==> src/rtl/coef_bram_seq.sv <==
// Coefficient BRAM sequencer: sweeps WORDS words out of a single-port BRAM into a
// 2-deep output stream and arbitrates host writes. Optional macro: COEF_SEQ_WRITE_INTERLEAVE_EN.
module coef_bram_seq #(
  parameter int DWIDTH = 21,
  parameter int AWIDTH = 5,
  parameter int WORDS  = 24
) (
  input  logic                     clk,
  input  logic                     rst_n,
  input  logic                     start,
  output logic                     busy,
  output logic                     done,
  input  logic                     host_wr_req,
  input  logic [AWIDTH-1:0]        host_wr_addr,
  input  logic signed [DWIDTH-1:0] host_wr_data,
  output logic                     host_wr_ack,
  output logic                     bram_write,
  output logic [AWIDTH-1:0]        bram_addr,
  output logic signed [DWIDTH-1:0] bram_indata,
  input  logic signed [DWIDTH-1:0] bram_outdata,
  output logic                     out_valid,
  input  logic                     out_ready,
  output logic signed [DWIDTH-1:0] out_data,
  output logic [AWIDTH-1:0]        out_idx,
  output logic                     out_last
);

  typedef enum logic [1:0] {
    ST_IDLE  = 2'd0,
    ST_SWEEP = 2'd1,
    ST_DRAIN = 2'd2
  } state_t;

  localparam logic [AWIDTH-1:0] LAST_ADDR = AWIDTH'(WORDS - 1);

  state_t                     r_state;
  state_t                     w_state_nxt;
  logic                       r_start_pend;
  logic [AWIDTH-1:0]          r_addr;
  logic                       r_inflight;
  logic [AWIDTH-1:0]          r_inf_addr;
  logic                       r_inf_last;
  logic signed [DWIDTH-1:0]   r_fifo_data [0:1];
  logic [AWIDTH-1:0]          r_fifo_idx  [0:1];
  logic                       r_fifo_last [0:1];
  logic                       r_wp;
  logic                       r_rp;
  logic [1:0]                 r_count;

  logic                       w_host_gnt;
  logic                       w_go;
  logic                       w_rd_issue;
  logic                       w_done;
  logic                       w_pop;
  logic [2:0]                 w_occ;
  logic                       w_room;

  assign w_pop  = out_valid & out_ready;
  // A word leaving this cycle frees its slot, which keeps one word per cycle flowing.
  assign w_occ  = {1'b0, r_count} + {2'b00, r_inflight} - {2'b00, w_pop};
  assign w_room = (w_occ < 3'd2);

  // Next-state, port arbitration and sweep read issue.
  always_comb begin
    w_state_nxt = r_state;
    w_host_gnt  = 1'b0;
    w_go        = 1'b0;
    w_rd_issue  = 1'b0;
    w_done      = 1'b0;
    case (r_state)
      ST_IDLE: begin
        w_host_gnt = host_wr_req;
        if (r_start_pend && !host_wr_req) begin
          w_go        = 1'b1;
          w_state_nxt = ST_SWEEP;
        end else begin
          w_state_nxt = ST_IDLE;
        end
      end
      ST_SWEEP: begin
`ifdef COEF_SEQ_WRITE_INTERLEAVE_EN
        w_host_gnt = host_wr_req;
`else
        w_host_gnt = 1'b0;
`endif
        if (!w_host_gnt && w_room) begin
          w_rd_issue  = 1'b1;
          w_state_nxt = (r_addr == LAST_ADDR) ? ST_DRAIN : ST_SWEEP;
        end else begin
          w_state_nxt = ST_SWEEP;
        end
      end
      ST_DRAIN: begin
`ifdef COEF_SEQ_WRITE_INTERLEAVE_EN
        w_host_gnt = host_wr_req;
`else
        w_host_gnt = 1'b0;
`endif
        if ((r_count == 2'd0) && !r_inflight) begin
          w_done      = 1'b1;
          w_state_nxt = ST_IDLE;
        end else begin
          w_state_nxt = ST_DRAIN;
        end
      end
      default: begin
        w_state_nxt = ST_IDLE;
      end
    endcase
  end

  // Host-side outputs are forced low while reset is asserted, even with a request present.
  assign busy        = (r_state != ST_IDLE);
  assign done        = w_done;
  assign host_wr_ack = w_host_gnt & rst_n;
  assign bram_write  = w_host_gnt & rst_n;
  assign bram_addr   = !rst_n     ? {AWIDTH{1'b0}} :
                       w_host_gnt ? host_wr_addr   :
                       w_rd_issue ? r_addr         : {AWIDTH{1'b0}};
  assign bram_indata = (rst_n && w_host_gnt) ? host_wr_data : {DWIDTH{1'b0}};

  assign out_valid = (r_count != 2'd0);
  assign out_data  = r_fifo_data[r_rp];
  assign out_idx   = r_fifo_idx[r_rp];
  assign out_last  = r_fifo_last[r_rp];

  // FSM state, pending start and sweep address counter.
  always_ff @(posedge clk or negedge rst_n) begin
    if (!rst_n) begin
      r_state      <= ST_IDLE;
      r_start_pend <= 1'b0;
      r_addr       <= {AWIDTH{1'b0}};
    end else begin
      r_state      <= w_state_nxt;
      r_start_pend <= start | (r_start_pend & ~w_go);
      if (w_go) begin
        r_addr <= {AWIDTH{1'b0}};
      end else if (w_rd_issue) begin
        r_addr <= r_addr + AWIDTH'(1);
      end else begin
        r_addr <= r_addr;
      end
    end
  end

  // In-flight read tag: the BRAM returns data one cycle after the address.
  always_ff @(posedge clk or negedge rst_n) begin
    if (!rst_n) begin
      r_inflight <= 1'b0;
      r_inf_addr <= {AWIDTH{1'b0}};
      r_inf_last <= 1'b0;
    end else begin
      r_inflight <= w_rd_issue;
      if (w_rd_issue) begin
        r_inf_addr <= r_addr;
        r_inf_last <= (r_addr == LAST_ADDR);
      end else begin
        r_inf_addr <= r_inf_addr;
        r_inf_last <= r_inf_last;
      end
    end
  end

  // Two-entry output FIFO.
  always_ff @(posedge clk or negedge rst_n) begin
    if (!rst_n) begin
      for (int i = 0; i < 2; i++) begin
        r_fifo_data[i] <= {DWIDTH{1'b0}};
        r_fifo_idx[i]  <= {AWIDTH{1'b0}};
        r_fifo_last[i] <= 1'b0;
      end
      r_wp    <= 1'b0;
      r_rp    <= 1'b0;
      r_count <= 2'd0;
    end else begin
      if (r_inflight) begin
        r_fifo_data[r_wp] <= bram_outdata;
        r_fifo_idx[r_wp]  <= r_inf_addr;
        r_fifo_last[r_wp] <= r_inf_last;
        r_wp              <= ~r_wp;
      end else begin
        r_wp <= r_wp;
      end
      r_rp <= w_pop ? ~r_rp : r_rp;
      case ({r_inflight, w_pop})
        2'b10:   r_count <= r_count + 2'd1;
        2'b01:   r_count <= r_count - 2'd1;
        default: r_count <= r_count;
      endcase
    end
  end

endmodule

==> config.mk <==
export PLATFORM = asap7
export DESIGN_NAME = coef_bram_seq
export DESIGN_NICKNAME = d
export VERILOG_FILES = /design/src/rtl/coef_bram_seq.sv
export SDC_FILE = /design/constraint.sdc
export NUM_CORES = 1
export LEC_CHECK = 0
export BUFFER_PORTS_ARGS = -buffer_cell BUFx4_ASAP7_75t_R
export CAP_MARGIN = 20
export CORE_ASPECT_RATIO = 0.75
export CORE_MARGIN = 1
export CORE_UTILIZATION = 35
export CORNER = TC
export DETAILED_ROUTE_END_ITERATION = 16
export GPL_ROUTABILITY_DRIVEN = 0
export MAX_ROUTING_LAYER = M5
export PLACE_DENSITY = 0.69
export SYNTH_ARGS = -nofsm -noshare
export SYNTH_HDL_FRONTEND = slang
export SYNTH_SLANG_ARGS = --single-unit
==> constraint.sdc <==
# times in ps, capacitances in fF
create_clock -name clk -period 527 [get_ports clk]
set_input_delay 105.4 -clock clk [delete_from_list [all_inputs] [get_ports clk]]
set_output_delay 105.4 -clock clk [all_outputs]
set_load 2 [all_outputs]
==> asap7_excerpts/config.mk <==
# Some lines of asap7/config.mk
# The design's config.mk overrides what is set with ?=.
export DONT_USE_CELLS          = *x1p*_ASAP7* *xp*_ASAP7*
export DONT_USE_CELLS          += SDF* ICG*
export MIN_ROUTING_LAYER       ?= M2
export MIN_CLK_ROUTING_LAYER   ?= M4
export MAX_ROUTING_LAYER       ?= M7
==> asap7_excerpts/tech.lef <==
# Some lines of asap7/lef/asap7_tech_1x_201209.lef
LAYER M1
  TYPE ROUTING ;
  DIRECTION VERTICAL ;
  PITCH 0.036 ;
  WIDTH 0.018 ;
END M1
LAYER M2
  TYPE ROUTING ;
  DIRECTION HORIZONTAL ;
  WIDTH 0.018 ;
  PITCH 0.045 0.036 ;
END M2
LAYER M3
  TYPE ROUTING ;
  DIRECTION VERTICAL ;
  PITCH 0.036 ;
  WIDTH 0.018 ;
END M3
LAYER M4
  TYPE ROUTING ;
  DIRECTION HORIZONTAL ;
  PITCH 0.048 ;
  WIDTH 0.024 ;
END M4
LAYER M5
  TYPE ROUTING ;
  DIRECTION VERTICAL ;
  PITCH 0.048 ;
  WIDTH 0.024 ;
END M5
LAYER M6
  TYPE ROUTING ;
  DIRECTION HORIZONTAL ;
  PITCH 0.064 ;
  WIDTH 0.032 ;
END M6
LAYER M7
  TYPE ROUTING ;
  DIRECTION VERTICAL ;
  PITCH 0.064 ;
  WIDTH 0.032 ;
  TYPE ROUTING ;
  DIRECTION VERTICAL ;
END M7
# Some lines of asap7/lef/asap7sc7p5t_28_R_1x_220121a.lef
SITE asap7sc7p5t
  CLASS CORE ;
  SIZE 0.054 BY 0.270 ;
END asap7sc7p5t
==> asap7_excerpts/setRC.tcl <==
# Some lines of asap7/setRC.tcl
# Resistance in kohm and capacitance in fF, per um of wire. Final timing uses extracted values instead.
set_layer_rc -layer M2 -resistance 4.62311E-02 -capacitance 1.84542E-01
set_layer_rc -layer M3 -resistance 3.63251E-02 -capacitance 1.53955E-01
set_layer_rc -layer M4 -resistance 2.03083E-02 -capacitance 1.89434E-01
set_layer_rc -layer M5 -resistance 1.93005E-02 -capacitance 1.71593E-01
set_layer_rc -layer M6 -resistance 1.18619E-02 -capacitance 1.76146E-01
set_layer_rc -layer M7 -resistance 1.25311E-02 -capacitance 1.47030E-01
set_wire_rc -signal -resistance 3.23151E-02 -capacitance 1.73323E-01
set_wire_rc -clock -resistance 5.13971E-02 -capacitance 1.44549E-01
==> asap7_excerpts/cells.lib <==
/* Parts of the Liberty data used for synthesis and timing (excerpt, values as in the source).
   Cells: for some kinds of gate, the type with the most total area after synthesis of run 1. It
   also covers part of the worst setup path after synthesis of run 1. Delay tables are given for
   some arcs of that path, cut to the rows and columns near its slews and loads. Where several
   tables fit an arc's edges, the slowest sets its delay; tables that set no delay on this path are
   left out. Units and nominal conditions, the same in each file, are given once. Everything else is
   left out. */
/* asap7/lib/NLDM/asap7sc7p5t_AO_RVT_TT_nldm_211120.lib.gz */
library (asap7sc7p5t_AO_RVT_TT_nldm_211120) {
  delay_model : table_lookup;
  capacitive_load_unit (1,ff);
  leakage_power_unit : "1pW";
  time_unit : "1ps";
  voltage_unit : "1V";
  nom_temperature : 25;
  nom_voltage : 0.7;
  operating_conditions (PVT_0P7V_25C) {
    process : 1;
    temperature : 25;
    voltage : 0.7;
  }
  lu_table_template (delay_template_7x7_x1) {
    variable_1 : input_net_transition;
    variable_2 : total_output_net_capacitance;
  }
  cell (AO21x1_ASAP7_75t_R) {
    area : 0.08748;
    leakage_power () {
      value : 121.333;
    }
    pin (Y) {
      direction : output;
      function : "(A1 * A2) + (B)";
      max_capacitance : 46.08;
    }
    pin (A1) {
      direction : input;
      capacitance : 0.556025;
      rise_capacitance : 0.556025;
      fall_capacitance : 0.547479;
    }
    pin (A2) {
      direction : input;
      capacitance : 0.57002;
      rise_capacitance : 0.57002;
      fall_capacitance : 0.56961;
    }
    pin (B) {
      direction : input;
      capacitance : 0.570737;
      rise_capacitance : 0.56451;
      fall_capacitance : 0.570737;
    }
  }
  cell (AO21x2_ASAP7_75t_R) {
    area : 0.10206;
    pin (Y) {
      direction : output;
      function : "(A1 * A2) + (B)";
      max_capacitance : 92.16;
      timing () {
        related_pin : "B";
        timing_sense : positive_unate;
        timing_type : combinational;
        when : "(!A1 * A2)";
        cell_fall (delay_template_7x7_x1) {
          index_1 ("10, 20");
          index_2 ("1.44, 2.88");
          values ( \
            "26.6295, 30.1124", \
            "29.1894, 32.6963" \
          );
        }
      }
    }
    pin (A1) {
      direction : input;
      capacitance : 0.556339;
      rise_capacitance : 0.556339;
      fall_capacitance : 0.548766;
    }
    pin (A2) {
      direction : input;
      capacitance : 0.5718;
      rise_capacitance : 0.5718;
      fall_capacitance : 0.571398;
    }
    pin (B) {
      direction : input;
      capacitance : 0.572446;
      rise_capacitance : 0.565206;
      fall_capacitance : 0.572446;
    }
  }
}
/* asap7/lib/NLDM/asap7sc7p5t_INVBUF_RVT_TT_nldm_220122.lib.gz */
library (asap7sc7p5t_INVBUF_RVT_TT_nldm_211120) {
  lu_table_template (delay_template_7x7_x1) {
    variable_1 : input_net_transition;
    variable_2 : total_output_net_capacitance;
  }
  cell (INVx4_ASAP7_75t_R) {
    area : 0.08748;
    pin (Y) {
      direction : output;
      function : "!A";
      max_capacitance : 184.32;
      timing () {
        related_pin : "A";
        timing_sense : negative_unate;
        timing_type : combinational;
        cell_fall (delay_template_7x7_x1) {
          index_1 ("40, 80");
          index_2 ("2.88, 5.76, 11.52");
          values ( \
            "12.6876, 17.405, 24.3913", \
            "16.5167, 23.0462, 32.7445" \
          );
        }
      }
    }
    pin (A) {
      direction : input;
      capacitance : 2.33645;
      rise_capacitance : 2.3361;
      fall_capacitance : 2.33645;
    }
  }
}
/* asap7/lib/NLDM/asap7sc7p5t_OA_RVT_TT_nldm_211120.lib.gz */
library (asap7sc7p5t_OA_RVT_TT_nldm_211120) {
  lu_table_template (delay_template_7x7_x1) {
    variable_1 : input_net_transition;
    variable_2 : total_output_net_capacitance;
  }
  cell (OA21x2_ASAP7_75t_R) {
    area : 0.10206;
    leakage_power () {
      value : 177.822;
    }
    pin (Y) {
      direction : output;
      function : "(A1 * B) + (A2 * B)";
      max_capacitance : 92.16;
      timing () {
        related_pin : "A1";
        timing_sense : positive_unate;
        timing_type : combinational;
        cell_fall (delay_template_7x7_x1) {
          index_1 ("5, 10, 20");
          index_2 ("1.44, 2.88");
          values ( \
            "23.8591, 27.3456", \
            "25.1168, 28.5936", \
            "27.6404, 31.1131" \
          );
        }
      }
    }
    pin (A1) {
      direction : input;
      capacitance : 0.554684;
      rise_capacitance : 0.547145;
      fall_capacitance : 0.554684;
    }
    pin (A2) {
      direction : input;
      capacitance : 0.584891;
      rise_capacitance : 0.583924;
      fall_capacitance : 0.584891;
    }
    pin (B) {
      direction : input;
      capacitance : 0.572654;
      rise_capacitance : 0.572654;
      fall_capacitance : 0.565111;
    }
  }
}
/* asap7/lib/NLDM/asap7sc7p5t_SEQ_RVT_TT_nldm_220123.lib */
library (asap7sc7p5t_SEQ_RVT_TT_nldm_220123) {
  cell (DFFASRHQNx1_ASAP7_75t_R) {
    area : 0.37908;
    leakage_power () {
      value : 288.555;
    }
    pin (QN) {
      direction : output;
      function : "IQN";
      max_capacitance : 46.08;
    }
    pin (CLK) {
      direction : input;
      capacitance : 0.462899;
      rise_capacitance : 0.462899;
      fall_capacitance : 0.461096;
    }
    pin (D) {
      direction : input;
      capacitance : 0.561679;
      rise_capacitance : 0.561679;
      fall_capacitance : 0.558755;
    }
    pin (RESETN) {
      direction : input;
      capacitance : 0.73979;
      rise_capacitance : 0.73979;
      fall_capacitance : 0.737324;
    }
    pin (SETN) {
      direction : input;
      capacitance : 1.07945;
      rise_capacitance : 1.07724;
      fall_capacitance : 1.07945;
    }
    ff (IQN,IQNN) {
      clear : "!SETN";
      clocked_on : "CLK";
      next_state : "!D";
      preset : "!RESETN";
    }
  }
}
/* asap7/lib/NLDM/asap7sc7p5t_SIMPLE_RVT_TT_nldm_211120.lib.gz */
library (asap7sc7p5t_SIMPLE_RVT_TT_nldm_211120) {
  lu_table_template (delay_template_7x7_x1) {
    variable_1 : input_net_transition;
    variable_2 : total_output_net_capacitance;
  }
  cell (NAND2x2_ASAP7_75t_R) {
    area : 0.1458;
    pin (Y) {
      direction : output;
      function : "(!A) + (!B)";
      max_capacitance : 92.16;
      timing () {
        related_pin : "B";
        timing_sense : negative_unate;
        timing_type : combinational;
        cell_rise (delay_template_7x7_x1) {
          index_1 ("10, 20");
          index_2 ("2.88, 5.76, 11.52");
          values ( \
            "13.3457, 19.2224, 30.8196", \
            "16.9193, 22.8014, 34.3481" \
          );
        }
      }
    }
    pin (A) {
      direction : input;
      capacitance : 1.92205;
      rise_capacitance : 1.92205;
      fall_capacitance : 1.84754;
    }
    pin (B) {
      direction : input;
      capacitance : 2.03952;
      rise_capacitance : 2.03814;
      fall_capacitance : 2.03952;
    }
  }
}
# After elaboration in Yosys (flattened, before gate mapping)
# Cells that the tools add are included.
word_totals:
  reg_bits: 73
  input_bits: 52
  wordCells: 87
classes:
  addsub: 5
  order_cmp: 4
  n_eq_ne: 5
  mux: 37
  bitwise_logic: 9
  n_reduce_logical: 12
ops:
  columns: ["op", "count"]
  rows:
  - ["$mux W21", 5]
  - ["$mux W5", 9]
  - ["$bwmux W42", 1]
  - ["$demux W21 S1", 1]
  - ["$mux W1", 12]
  - ["$bwmux W10", 1]
  - ["$reduce_bool A2 Y1", 4]
  - ["$mux W2", 3]
  - ["$pmux W2 S3", 1]
  - ["$add A5 B1 Y5 const B", 1]
  - ["$demux W5 S1", 1]
  - ["$eq A5 B5 Y1 const B", 1]
  - ["$eq A2 B1 Y1 const B", 2]
  - ["$eq A2 B2 Y1 const B", 2]
  - ["$ge A2 B2 Y1 const B", 2]
  - ["$logic_and A1 B1 Y1", 4]
  - ["$logic_not A2 Y1", 2]
  - ["$not A1 Y2", 2]
  - ["$pmux W2 S2", 1]
  - ["$add A2 B1 Y3", 1]
  - ["$and A1 B1 Y1", 3]
  - ["$lt A3 B2 Y1 const B", 1]
  - ["$not A1 Y1", 3]
  - ["$sub A3 B1 Y3", 1]
  - ["7 further kinds", 8]

# Logic depth before layout (Yosys ltp)
# Gate-level depths: netlist of run 1.
logic_depth:
  ltp_word: 9
  depth_mapped: 6
  depth_no_buf: 5

# Worst setup path after synthesis of run 1
# No wires, ideal clock.
synth_timing:
  kind: "input-to-output"
  start: "input port out_ready"
  end: "output port bram_addr[0]"
  arrival_time_ps: 237.1
  required_ps: 421.6
  path_slack_ps: 184.5
  cell_stages: 5
  path_buffers: 0
  cell_sequence: "OA21x2 > AO21x2 > NAND2x2 > INVx4 > AO32x1"
synth_via:
  elab_chain_cells: 8
synth_lines:
  columns: ["element", "line_no", "text"]
  rows:
  - ["start, declared", "22", "input logic out_ready,"]
  - ["$and A1 B1 Y1", "58", "assign w_pop = out_valid & out_ready;"]
  - ["$sub A3 B1 Y3", "60", "assign w_occ = {1'b0, r_count} + {2'b00, r_inflight} - {2'b00, w_pop};"]
  - ["$lt A3 B2 Y1", "61", "assign w_room = (w_occ < 3'd2);"]
  - ["$mux W1", "86", "if (!w_host_gnt && w_room) begin"]
  - ["$mux W1", "70", "case (r_state)"]
  - ["net w_rd_issue", "52", "logic w_rd_issue;"]
  - ["$mux W5", "119", "w_rd_issue ? r_addr : {AWIDTH{1'b0}};"]
  - ["$mux W5", "118", "w_host_gnt ? host_wr_addr :"]
  - ["$mux W5", "117", "assign bram_addr = !rst_n ? {AWIDTH{1'b0}} :"]
  - ["end, declared", "18", "output logic [AWIDTH-1:0] bram_addr,"]
# The timed path passes the listed nets, and every way through them passes these cells.

# Worst setup path in the final report of run 1
layout_timing:
  start: "register r_inflight"
  end: "output port bram_addr[4]"
layout_via:
  elab_chain_cells: 8
layout_lines:
  columns: ["element", "line_no", "text"]
  rows:
  - ["start, declared", "40", "logic r_inflight;"]
  - ["start signal, assigned", "153", "r_inflight <= w_rd_issue;"]
  - ["$add A2 B1 Y3", "60", null]
  - ["$sub A3 B1 Y3", "60", null]
  - ["$lt A3 B2 Y1", "61", null]
  - ["$mux W1", "86", null]
  - ["$mux W1", "70", null]
  - ["net w_rd_issue", "52", null]
  - ["$mux W5", "119", null]
  - ["$mux W5", "118", null]
  - ["$mux W5", "117", null]
# The timed path passes the listed nets, and every way through them passes these cells.

# Use of the excerpt's cells after synthesis of run 1
synth_cell_usage:
  columns: ["lib_cell", "count", "total_area_um2"]
  rows:
  - ["DFFASRHQNx1", 73, 27.673]
  - ["OA21x2", 40, 4.082]
  - ["AO21x1", 46, 4.024]
  - ["NAND2x2", 1, 0.146]
  - ["AO21x2", 1, 0.102]
  - ["INVx4", 1, 0.087]
  - ["types not in the excerpt (19)", 221, 18.312]
  - ["total", 383, 54.427]

# Worst setup path after synthesis of run 1, arc by arc
# No wires, ideal clock.
synth_launch:
  kind: "input-to-output"
  port_arrival_ps: 105.4
synth_path_arcs:
  columns: ["lib_cell", "pins", "edge_in_out", "in_slew_ps", "fanout", "output_load_fF", "arc_delay_ps"]
  rows:
  - ["OA21x2", "A1->Y", "fall->fall", 0.0, 2, 1.70, 23.2]
  - ["AO21x2", "B->Y", "fall->fall", 12.2, 2, 2.67, 30.2]
  - ["NAND2x2", "B->Y", "fall->rise", 15.5, 8, 8.21, 26.1]
  - ["INVx4", "A->Y", "rise->fall", 45.4, 7, 3.26, 13.9]
  - ["AO32x1", "A3->Y", "fall->fall", 15.3, 1, 2.00, 38.4]
synth_path_end:
  arrival_time_ps: 237.1
  required_ps: 421.6
  path_slack_ps: 184.5

==> reports/results.ini, run 1 <==
[synthesis]
synth_area_per_cell_um2=0.142
synth.distinct_cells=25
ys_warn_count=1
yosys.area.top_type=DFFASRHQNx1
synth_top_area_share_pct=50.8
syn_area_um2=54.4
synth_area_leaders=DFFASRHQNx1 (51%), OA21x2 (7.5%), AO21x1 (7.4%)
synth-seq-cells=73
synth_seq_area_share_pct=50.8
synth_cells=383

[cts]
clk_pin_slew_worst_paths_ps=22
cts_root_buffer=BUFx4
cts_buffers=9
clkLatencyLatePin_ps=62
clk_path_buf_depth=2
ctsHoldBuffers=0
clock-sinks=73
htree_levels=3
postCtsSetupBuffers=0
cts_resized=0
cts_tree=built

[critical_path]
cp.required_ps=422
crit_arrival_ps=354
endpoint_kind=primary output
cp-start-kind=register
worstSetupPathType=register to primary output
crit_path_max_fanout=11

[detailed_routing]
detail-route-antenna-nets=0
vias_per_cell=6.10
first_iter_violations=91
drc=0
wl_per_cell_um=1.71
drt_wl_total_um=1100
first_pass_iters=3
num_vias=3907

[timing]
max_freq_mhz=2180
drv_slew=0
slew_headroom_pct=40.3
rsz0062_at_grt=no
period_share_pct=87.1
tightest_slew_ps=191
setup_viol=0
tns_ps=0
clock_skew_ps=4.15
hold_viol=0
timing.final.crit_period_ps=459

[hold_path]
hold_path.class=register to register

[die]
ios=110
initial_core_util_pct=36.0
die_x_um=16.4
coreArea_um2=151
rows=39
fp.dieH_um=12.8
dieArea_um2=210

[finish]
syn_to_final_growth_pct=31.4
layout_commonest_cell=BUFx4
final_nets=610
mostFrequentLayoutCells=BUFx4 (118), DFFASRHQNx1 (73), TIEHIx1 (73)
diodes=0
final_cells=641
drive_above_1_share_pct=36.1

[global_route]
grt_pass1_vias=3758
grt_usage_pct=8.55
grt_pass1_wl_um=1790
grt_max_degree=79
gr-total-overflow=0

[power]
irDropWorstVdd_v=0.00330
power.leakage_uw=0.0522
p_per_area_nw_per_um2=14000

[outcome]
status=complete, no violations

[placement]
port_buffers=109
dpl.hpwl_um=807
dp.cells=625

[job]
maxCapViolations=0

-- path summary, 6_finish.rpt --
check                                          start                          end  slack, ps  cells past startpoint
max                             r_inflight$_DFF_PN0_                 bram_addr[4]         68                      6
min                        r_fifo_idx[8]$_DFFE_PN0P_    r_fifo_idx[8]$_DFFE_PN0P_         59                      1
max reg2reg                     r_inflight$_DFF_PN0_  r_fifo_data[29]$_DFFE_PN0P_        208                      4
min reg2reg                r_fifo_idx[8]$_DFFE_PN0P_    r_fifo_idx[8]$_DFFE_PN0P_         59                      1
max in group asynchronous                      rst_n  r_fifo_data[23]$_DFFE_PN0P_        404                      2
min in group asynchronous                      rst_n         r_inflight$_DFF_PN0_         67                      2
-- layer usage --
| metal | wire length (um) | share of wire, % | vias up | global-route usage (%) |
|---|---|---|---|---|
| M7 | 0 | 0 | - | - |
| M6 | 0 | 0 | 0 | - |
| M5 | 73 | 6.6 | 0 | 3.13 |
| M4 | 102 | 9.3 | 90 | 2.35 |
| M3 | 500 | 46 | 236 | 11.9 |
| M2 | 420 | 38 | 2064 | 15.2 |
| M1 | - | - | 1517 | - |
-- kinds of logic (layout without fill, tap and decap cells) --
family | after synthesis | in the layout | share of synthesized area, %
AND/OR/NAND/NOR | 133 | 133 | 21.7
AO/OA/AOI/OAI | 109 | 109 | 19.8
other | 1 | 73 | 0.0804
flip-flops | 73 | 73 | 50.8
XOR/XNOR | 3 | 3 | 0.884
buffers and inverters | 64 | 172 | 6.67
-- report_power, final --
| group | internal [uW] | switching (uW) |
|---|---|---|
| clock | 59.0 | 53.7 |
| combinational | 282 | 255 |
| sequential | 279 | 73.7 |
| total | 620 | 383 |
-- critical path: stages (launching register included) --
cell	delay, ps
DFFASRHQNx1	88
OA21x2	40
AO21x2	42
NAND2x2	39
INVx4	16
AO32x1	34
BUFx4	29
-- sequential cells by signal (all words and copies together), names as in the netlist --
register and flops:
r_addr 5, r_fifo_data 42, r_inf_last 1, r_start_pend 1, r_inflight 1, r_rp 1
r_wp 1, r_fifo_last 2, r_inf_addr 5, r_fifo_idx 10, r_count 2, r_state 2
-- synthesized netlist by cell type --
library cell  instances
AO32x1                6
TIEHIx1               1
NOR3x1                1
AND4x1                1
BUFx2                16
NAND2x1              39
OAI21x1               2
INVx1                41
AND2x2               25
NOR2x1               42
AO21x1               46
NAND2x2               1
AO21x2                1
XNOR2x2               2
INVx4                 1
AND3x1               17
OA21x2               40
DFFASRHQNx1          73
XOR2x2                1
AOI21x1              12
OA211x2               2
BUFx3                 5
OR4x1                 3
OR3x1                 4
BUFx6f                1
-- final cells by class --
class | count | area (um2)
Fill cell | 744 | 79.7
Sequential cell | 73 | 27.7
Multi-Input combinational cell | 245 | 23.1
Timing Repair Buffer | 114 | 11.6
Tie cell | 73 | 3.19
Tap cell | 78 | 2.27
Inverter | 42 | 1.88
Clock buffer | 15 | 1.72
Clock inverter | 1 | 0.0729
-- metrics by stage --
| stage | setup slack [ps] | cell area, um2 | hold slack (ps) | utilization [%] | power (uW) |
|---|---|---|---|---|---|
| after floorplan | 184 | 57.6 | 56.9 | - | 763 |
| after global placement | 105 | 69.7 | 58.8 | 46.1 | 892 |
| after detailed placement | 101 | 69.7 | 59.5 | 46.1 | 899 |
| after CTS | 67.9 | 71.5 | 58.9 | 47.3 | 1010 |
| after global routing | 54.0 | 71.5 | 61.0 | 47.3 | 1050 |
| final | 68.0 | 71.5 | 59.0 | 47.3 | 1000 |
(Power assumes the default switching activity.)
==> inputs of run 2 (changes only) <==
--- a/config.mk
+++ b/config.mk
@@ -13,8 +13,8 @@
 export CORNER = TC
 export DETAILED_ROUTE_END_ITERATION = 16
 export GPL_ROUTABILITY_DRIVEN = 0
+export HOLD_SLACK_MARGIN = 5.0
 export MAX_ROUTING_LAYER = M5
-export PLACE_DENSITY = 0.69
 export SYNTH_ARGS = -nofsm -noshare
 export SYNTH_HDL_FRONTEND = slang
 export SYNTH_SLANG_ARGS = --single-unit
==> run 2 against run 1 <==
  * Clock skew decreased by 0.61 ps
  * Register-to-register slack barely moved
  * Clock-buffer cell count up 1
  * Sequential share of layout area decreased by 0.13 points
  * Critical path type unchanged
==> reports/results.ini, run 2 (synthesis gave the netlist of run 1 again) <==
[die]
fp.dieH_um=12.8
rows=39
initial_core_util_pct=36.0
die_x_um=16.4
ios=110
coreArea_um2=151
dieArea_um2=210

[global_route]
grt_usage_pct=8.74
gr-total-overflow=0
grt_pass1_vias=3722
grt_max_degree=73
grt_pass1_wl_um=1830

[critical_path]
cp-start-kind=register
cp.required_ps=422
critPathMaxStageDelay_ps=85
critical-path-top-delay-family=compound AO/OA/AOI/OAI gates
path_cells=OA21x2, AO21x2, NAND2x2, INVx4, AO32x1, BUFx4
crit_arrival_ps=349
crit_cells=6
r2r_end=r_fifo_data[22]$_DFFE_PN0P_
r2r_slack_ps=208
worstSetupPathType=register to primary output
cpMaxStageDelayCell=DFFASRHQNx1
endpoint_kind=primary output
r2r-start=r_inflight$_DFF_PN0_
crit_path_max_fanout=11
r2r_cells=4
path_buf_inv=2

[finish]
diodes=0
mostFrequentLayoutCells=BUFx4 (118), DFFASRHQNx1 (73), TIEHIx1 (73)
largest_reg_flops=42
drive_above_1_share_pct=36.1
syn_to_final_growth_pct=31.9
final_nets=610
largest-register=r_fifo_data
layout_commonest_cell=BUFx4
reg_top3=r_fifo_data: 42 flops, r_fifo_idx: 10 flops

[timing]
max_freq_mhz=2200
period_share_pct=86.3
rsz0062_at_grt=no
drv_slew=0
setup_viol=0
tightest_slew_ps=234
clock_skew_ps=3.54
tns_ps=0
fin_hold_ws_ps=39.2
timing.final.crit_period_ps=455
slew_headroom_pct=26.7
hold_viol=0

[cts]
clkLatencyLatePin_ps=62
clock-sinks=73
cts_buffers=9
cts_root_buffer=BUFx4
postCtsSetupBuffers=0
cts_tree=built
htree_levels=3
cts_resized=0
ctsHoldBuffers=0
clk_path_buf_depth=2
clk_pin_slew_worst_paths_ps=21

[job]
maxCapViolations=0

[detailed_routing]
wl_m4_um=94
detail-route-antenna-nets=0
first_pass_iters=3
vias_per_cell=6.08
first_iter_violations=57
m3_length_um=496
num_vias=3898
wl_per_cell_um=1.74
drt_wl_total_um=1120
drc=0
wl_m2_um=445

[power]
p_sw_uw=381
p_per_area_nw_per_um2=14200
p_int_uw=635
netSwitchingFraction_pct=37.5
power.leakage_uw=0.0526
p_comb_share_pct=52.8
irDropWorstVdd_v=0.00460
clockPowerShare_pct=12.5
pwr-share-seq_pct=34.6

[placement]
dpl.hpwl_um=809
port_buffers=109

[hold_path]
hold_path.class=input pin to async pin

[outcome]
status=complete, no violations

## run 2: cell count changes in the layout (fill, tap and decap cells not counted)
cell    change
BUFx8       +3
BUFx2       -2
BUFx3       +1
BUFx6f      -1
INVx3       -1
## run 2: metal layers
metal	global-route usage (%)	up-vias	part of all wire, %
M1	-	1517	-
M2	15.7	2067	40
M3	11.8	212	44
M4	2.72	102	8.4
M5	3.20	0	7.1
M6	-	0	0
M7	-	-	0
## run 2: power groups by stage
stage	Combinational (uW)	Sequential, uW	Clock (uW)
2_1_floorplan	420	342	0
3_3_place_gp	537	357	0
3_5_place_dp	540	357	0
4_1_cts	543	353	131
5_1_grt	568	358	136
6_report	537	352	127
## run 2: worst max-delay path by stage
stage | start | to | slack, ps
2_1_floorplan | out_ready | bram_addr[0] | 184
3_3_place_gp | out_ready | bram_addr[1] | 104
3_5_place_dp | out_ready | bram_addr[3] | 102
4_1_cts | r_inflight$_DFF_PN0_ | bram_addr[3] | 69
5_1_grt | r_inflight$_DFF_PN0_ | bram_addr[0] | 58
6_report | r_inflight$_DFF_PN0_ | bram_addr[0] | 72
## run 2: area by class of cell
type / instances / area [um2]
Clock buffer: 16 / 2.10
Fill cell: 778 / 79.5
Timing Repair Buffer: 114 / 11.6
Sequential cell: 73 / 27.7
Tie cell: 73 / 3.19
Multi-Input combinational cell: 245 / 23.1
Inverter: 42 / 1.88
Tap cell: 78 / 2.27
## run 2: through the flow
step	setup WS (ps)	power, uW	utilization [%]	cells	area [um2]
after detailed placement	102	898	46.1	625	69.7
after global routing	57.8	1060	47.4	641	71.8
final	72.2	1020	47.4	641	71.8
after CTS	69.4	1030	47.4	641	71.8
after floorplan	184	763	-	455	57.6
after global placement	104	894	46.1	625	69.7
==> inputs of run 3 (changes only) <==
==> constraint.sdc (replaced) <==
# times in ps, capacitances in fF
create_clock -name clk -period 527 [get_ports clk]
set_input_delay 105.4 -clock clk [delete_from_list [all_inputs] [get_ports clk]]
set_output_delay 105.4 -clock clk [all_outputs]
set_load 10 [all_outputs]
==> run 3 against run 2 <==
  * Power rose by 17%
  * Critical path depth unchanged
  * Combinational power is 33% higher
  * Core utilization shrank 0.13 points
  * Wire length up 0.36%
  * Die area unchanged
  * Non-clock buffer count unchanged
  * Worst setup slack got worse by 12 ps
  * Sequential share of layout area up 0.10 points
  * Global-route usage hardly changed
  * Hold slack worse by 1.4 ps
  * Largest cell class unchanged
  * Highest routed layer unchanged
==> reports/results.ini, run 3 (synthesis gave the netlist of run 1 again) <==
[timing]
drv_slew=0
setup_viol=0
fin_hold_ws_ps=37.8
period_share_pct=88.5
tns_ps=0
hold_viol=0
tightest_slew_ps=238
rsz0062_at_grt=no
slew_headroom_pct=25.6
timing.final.crit_period_ps=466
max_freq_mhz=2140
clock_skew_ps=3.63
worst_slack_ps=60.6

[cts]
htree_levels=3
ctsHoldBuffers=0
postCtsSetupBuffers=0
cts_tree=built
clkLatencyLatePin_ps=63
clock-sinks=73
cts_resized=0
clk_pin_slew_worst_paths_ps=22
cts_root_buffer=BUFx4
cts_buffers=9
clk_path_buf_depth=2

[global_route]
grt_max_degree=73
grt_usage_pct=8.70
grt_pass1_vias=3749
gr-total-overflow=0
grt_pass1_wl_um=1820

[power]
p_per_area_nw_per_um2=16600
netSwitchingFraction_pct=47.1
clockPowerShare_pct=10.0
irDropWorstVdd_v=0.00523
power.leakage_uw=0.0523
p_comb_share_pct=60.2
p_sw_uw=558
p_int_uw=627
pwr-share-seq_pct=29.7

[die]
coreArea_um2=151
ios=110
rows=39
fp.dieH_um=12.8
initial_core_util_pct=36.0
die_x_um=16.4
dieArea_um2=210

[finish]
largest_reg_flops=42
diodes=0
layout_commonest_cell=BUFx4
syn_to_final_growth_pct=31.5
reg_top3=r_fifo_data: 42 flops, r_fifo_idx: 10 flops
final_cells=641
largest-register=r_fifo_data
final_nets=610
drive_above_1_share_pct=36.1
final_area_um2=71.6
mostFrequentLayoutCells=BUFx4 (118), DFFASRHQNx1 (73), TIEHIx1 (73)

[critical_path]
path_cells=OA21x2, AO21x2, NAND2x2, INVx4, AO32x1, BUFx4
cp-start-kind=register
cpMaxStageDelayCell=DFFASRHQNx1
r2r_end=r_fifo_data[39]$_DFFE_PN0P_
critPathMaxStageDelay_ps=86
r2r-start=r_inflight$_DFF_PN0_
endpoint_kind=primary output
crit_arrival_ps=361
r2r_slack_ps=205
worstSetupPathType=register to primary output
crit_end=bram_addr[4]
r2r_cells=4
worstSetupStartpoint=r_inflight$_DFF_PN0_
crit_path_max_fanout=11
cp.required_ps=422

[hold_path]
hold_path.class=input pin to async pin

[outcome]
status=complete, no violations

[detailed_routing]
first_pass_iters=2
m3_length_um=504
drc=0
first_iter_violations=88
wl_m4_um=89
num_vias=3882
wl_m2_um=453
vias_per_cell=6.06
detail-route-antenna-nets=0
wl_per_cell_um=1.75
drt_wl_total_um=1120

[placement]
place_ws_ps=92.0
placed_cell_area_um2=69.7
dpl.hpwl_um=812
dp.cells=625
port_buffers=109

[job]
maxCapViolations=0

run 3: cell count changes in the layout (fill, tap and decap cells not counted), sizes merged:
cell,before,now
BUF,130,127
INV,42,45
run 3: worst min path at each step:
stage | to | slack [ps] | cells after the start
floorplan | r_fifo_idx[5]$_DFFE_PN0P_ | 57 | 1
global placement | r_fifo_idx[7]$_DFFE_PN0P_ | 59 | 1
detailed placement | r_fifo_idx[6]$_DFFE_PN0P_ | 59 | 1
CTS | r_inflight$_DFF_PN0_ | 36 | 1
global route | r_inflight$_DFF_PN0_ | 34 | 1
finish | r_inflight$_DFF_PN0_ | 38 | 1
run 3: per-layer routing:
layer	track usage (%)	part of all wire, %	up-vias
M1	-	-	1517
M2	15.6	40	2076
M3	11.8	45	189
M4	2.82	8.0	100
M5	2.95	6.3	0
M6	-	0	0
M7	-	0	-
run 3: area by class of cell:
type | instances | area (um2)
tie | 73 | 3.19
timing repair buffer | 114 | 11.6
inverter | 42 | 1.88
clock inverter | 3 | 0.233
multi-input combinational | 245 | 23.1
fill | 788 | 79.7
tap | 78 | 2.27
clock buffer | 13 | 1.68
sequential | 73 | 27.7
run 3: per-stage QoR:
step / util [%] / power, uW
final: 47.3 / 1180
after global routing: 47.3 / 1230
after CTS: 47.3 / 1190
after detailed placement: 46.1 / 1070
after global placement: 46.1 / 1070
after floorplan: - / 938
run 3: critical path, delay by kind of cell (launching register included):
| kind | cells | cell delay [ps] |
|---|---|---|
| AOI/OAI and AO/OA | 3 | 116 |
| DFF | 1 | 86 |
| buffers and inverters | 2 | 53 |
| and+or+nand+nor | 1 | 38 |
run 3: power by group through the flow:
stage | Clock [uW] | Combinational [uW] | Sequential (uW)
floorplan | 0 | 595 | 342
global placement | 0 | 714 | 357
detailed placement | 0 | 716 | 358
CTS | 122 | 719 | 353
global route | 127 | 745 | 358
finish | 119 | 714 | 352
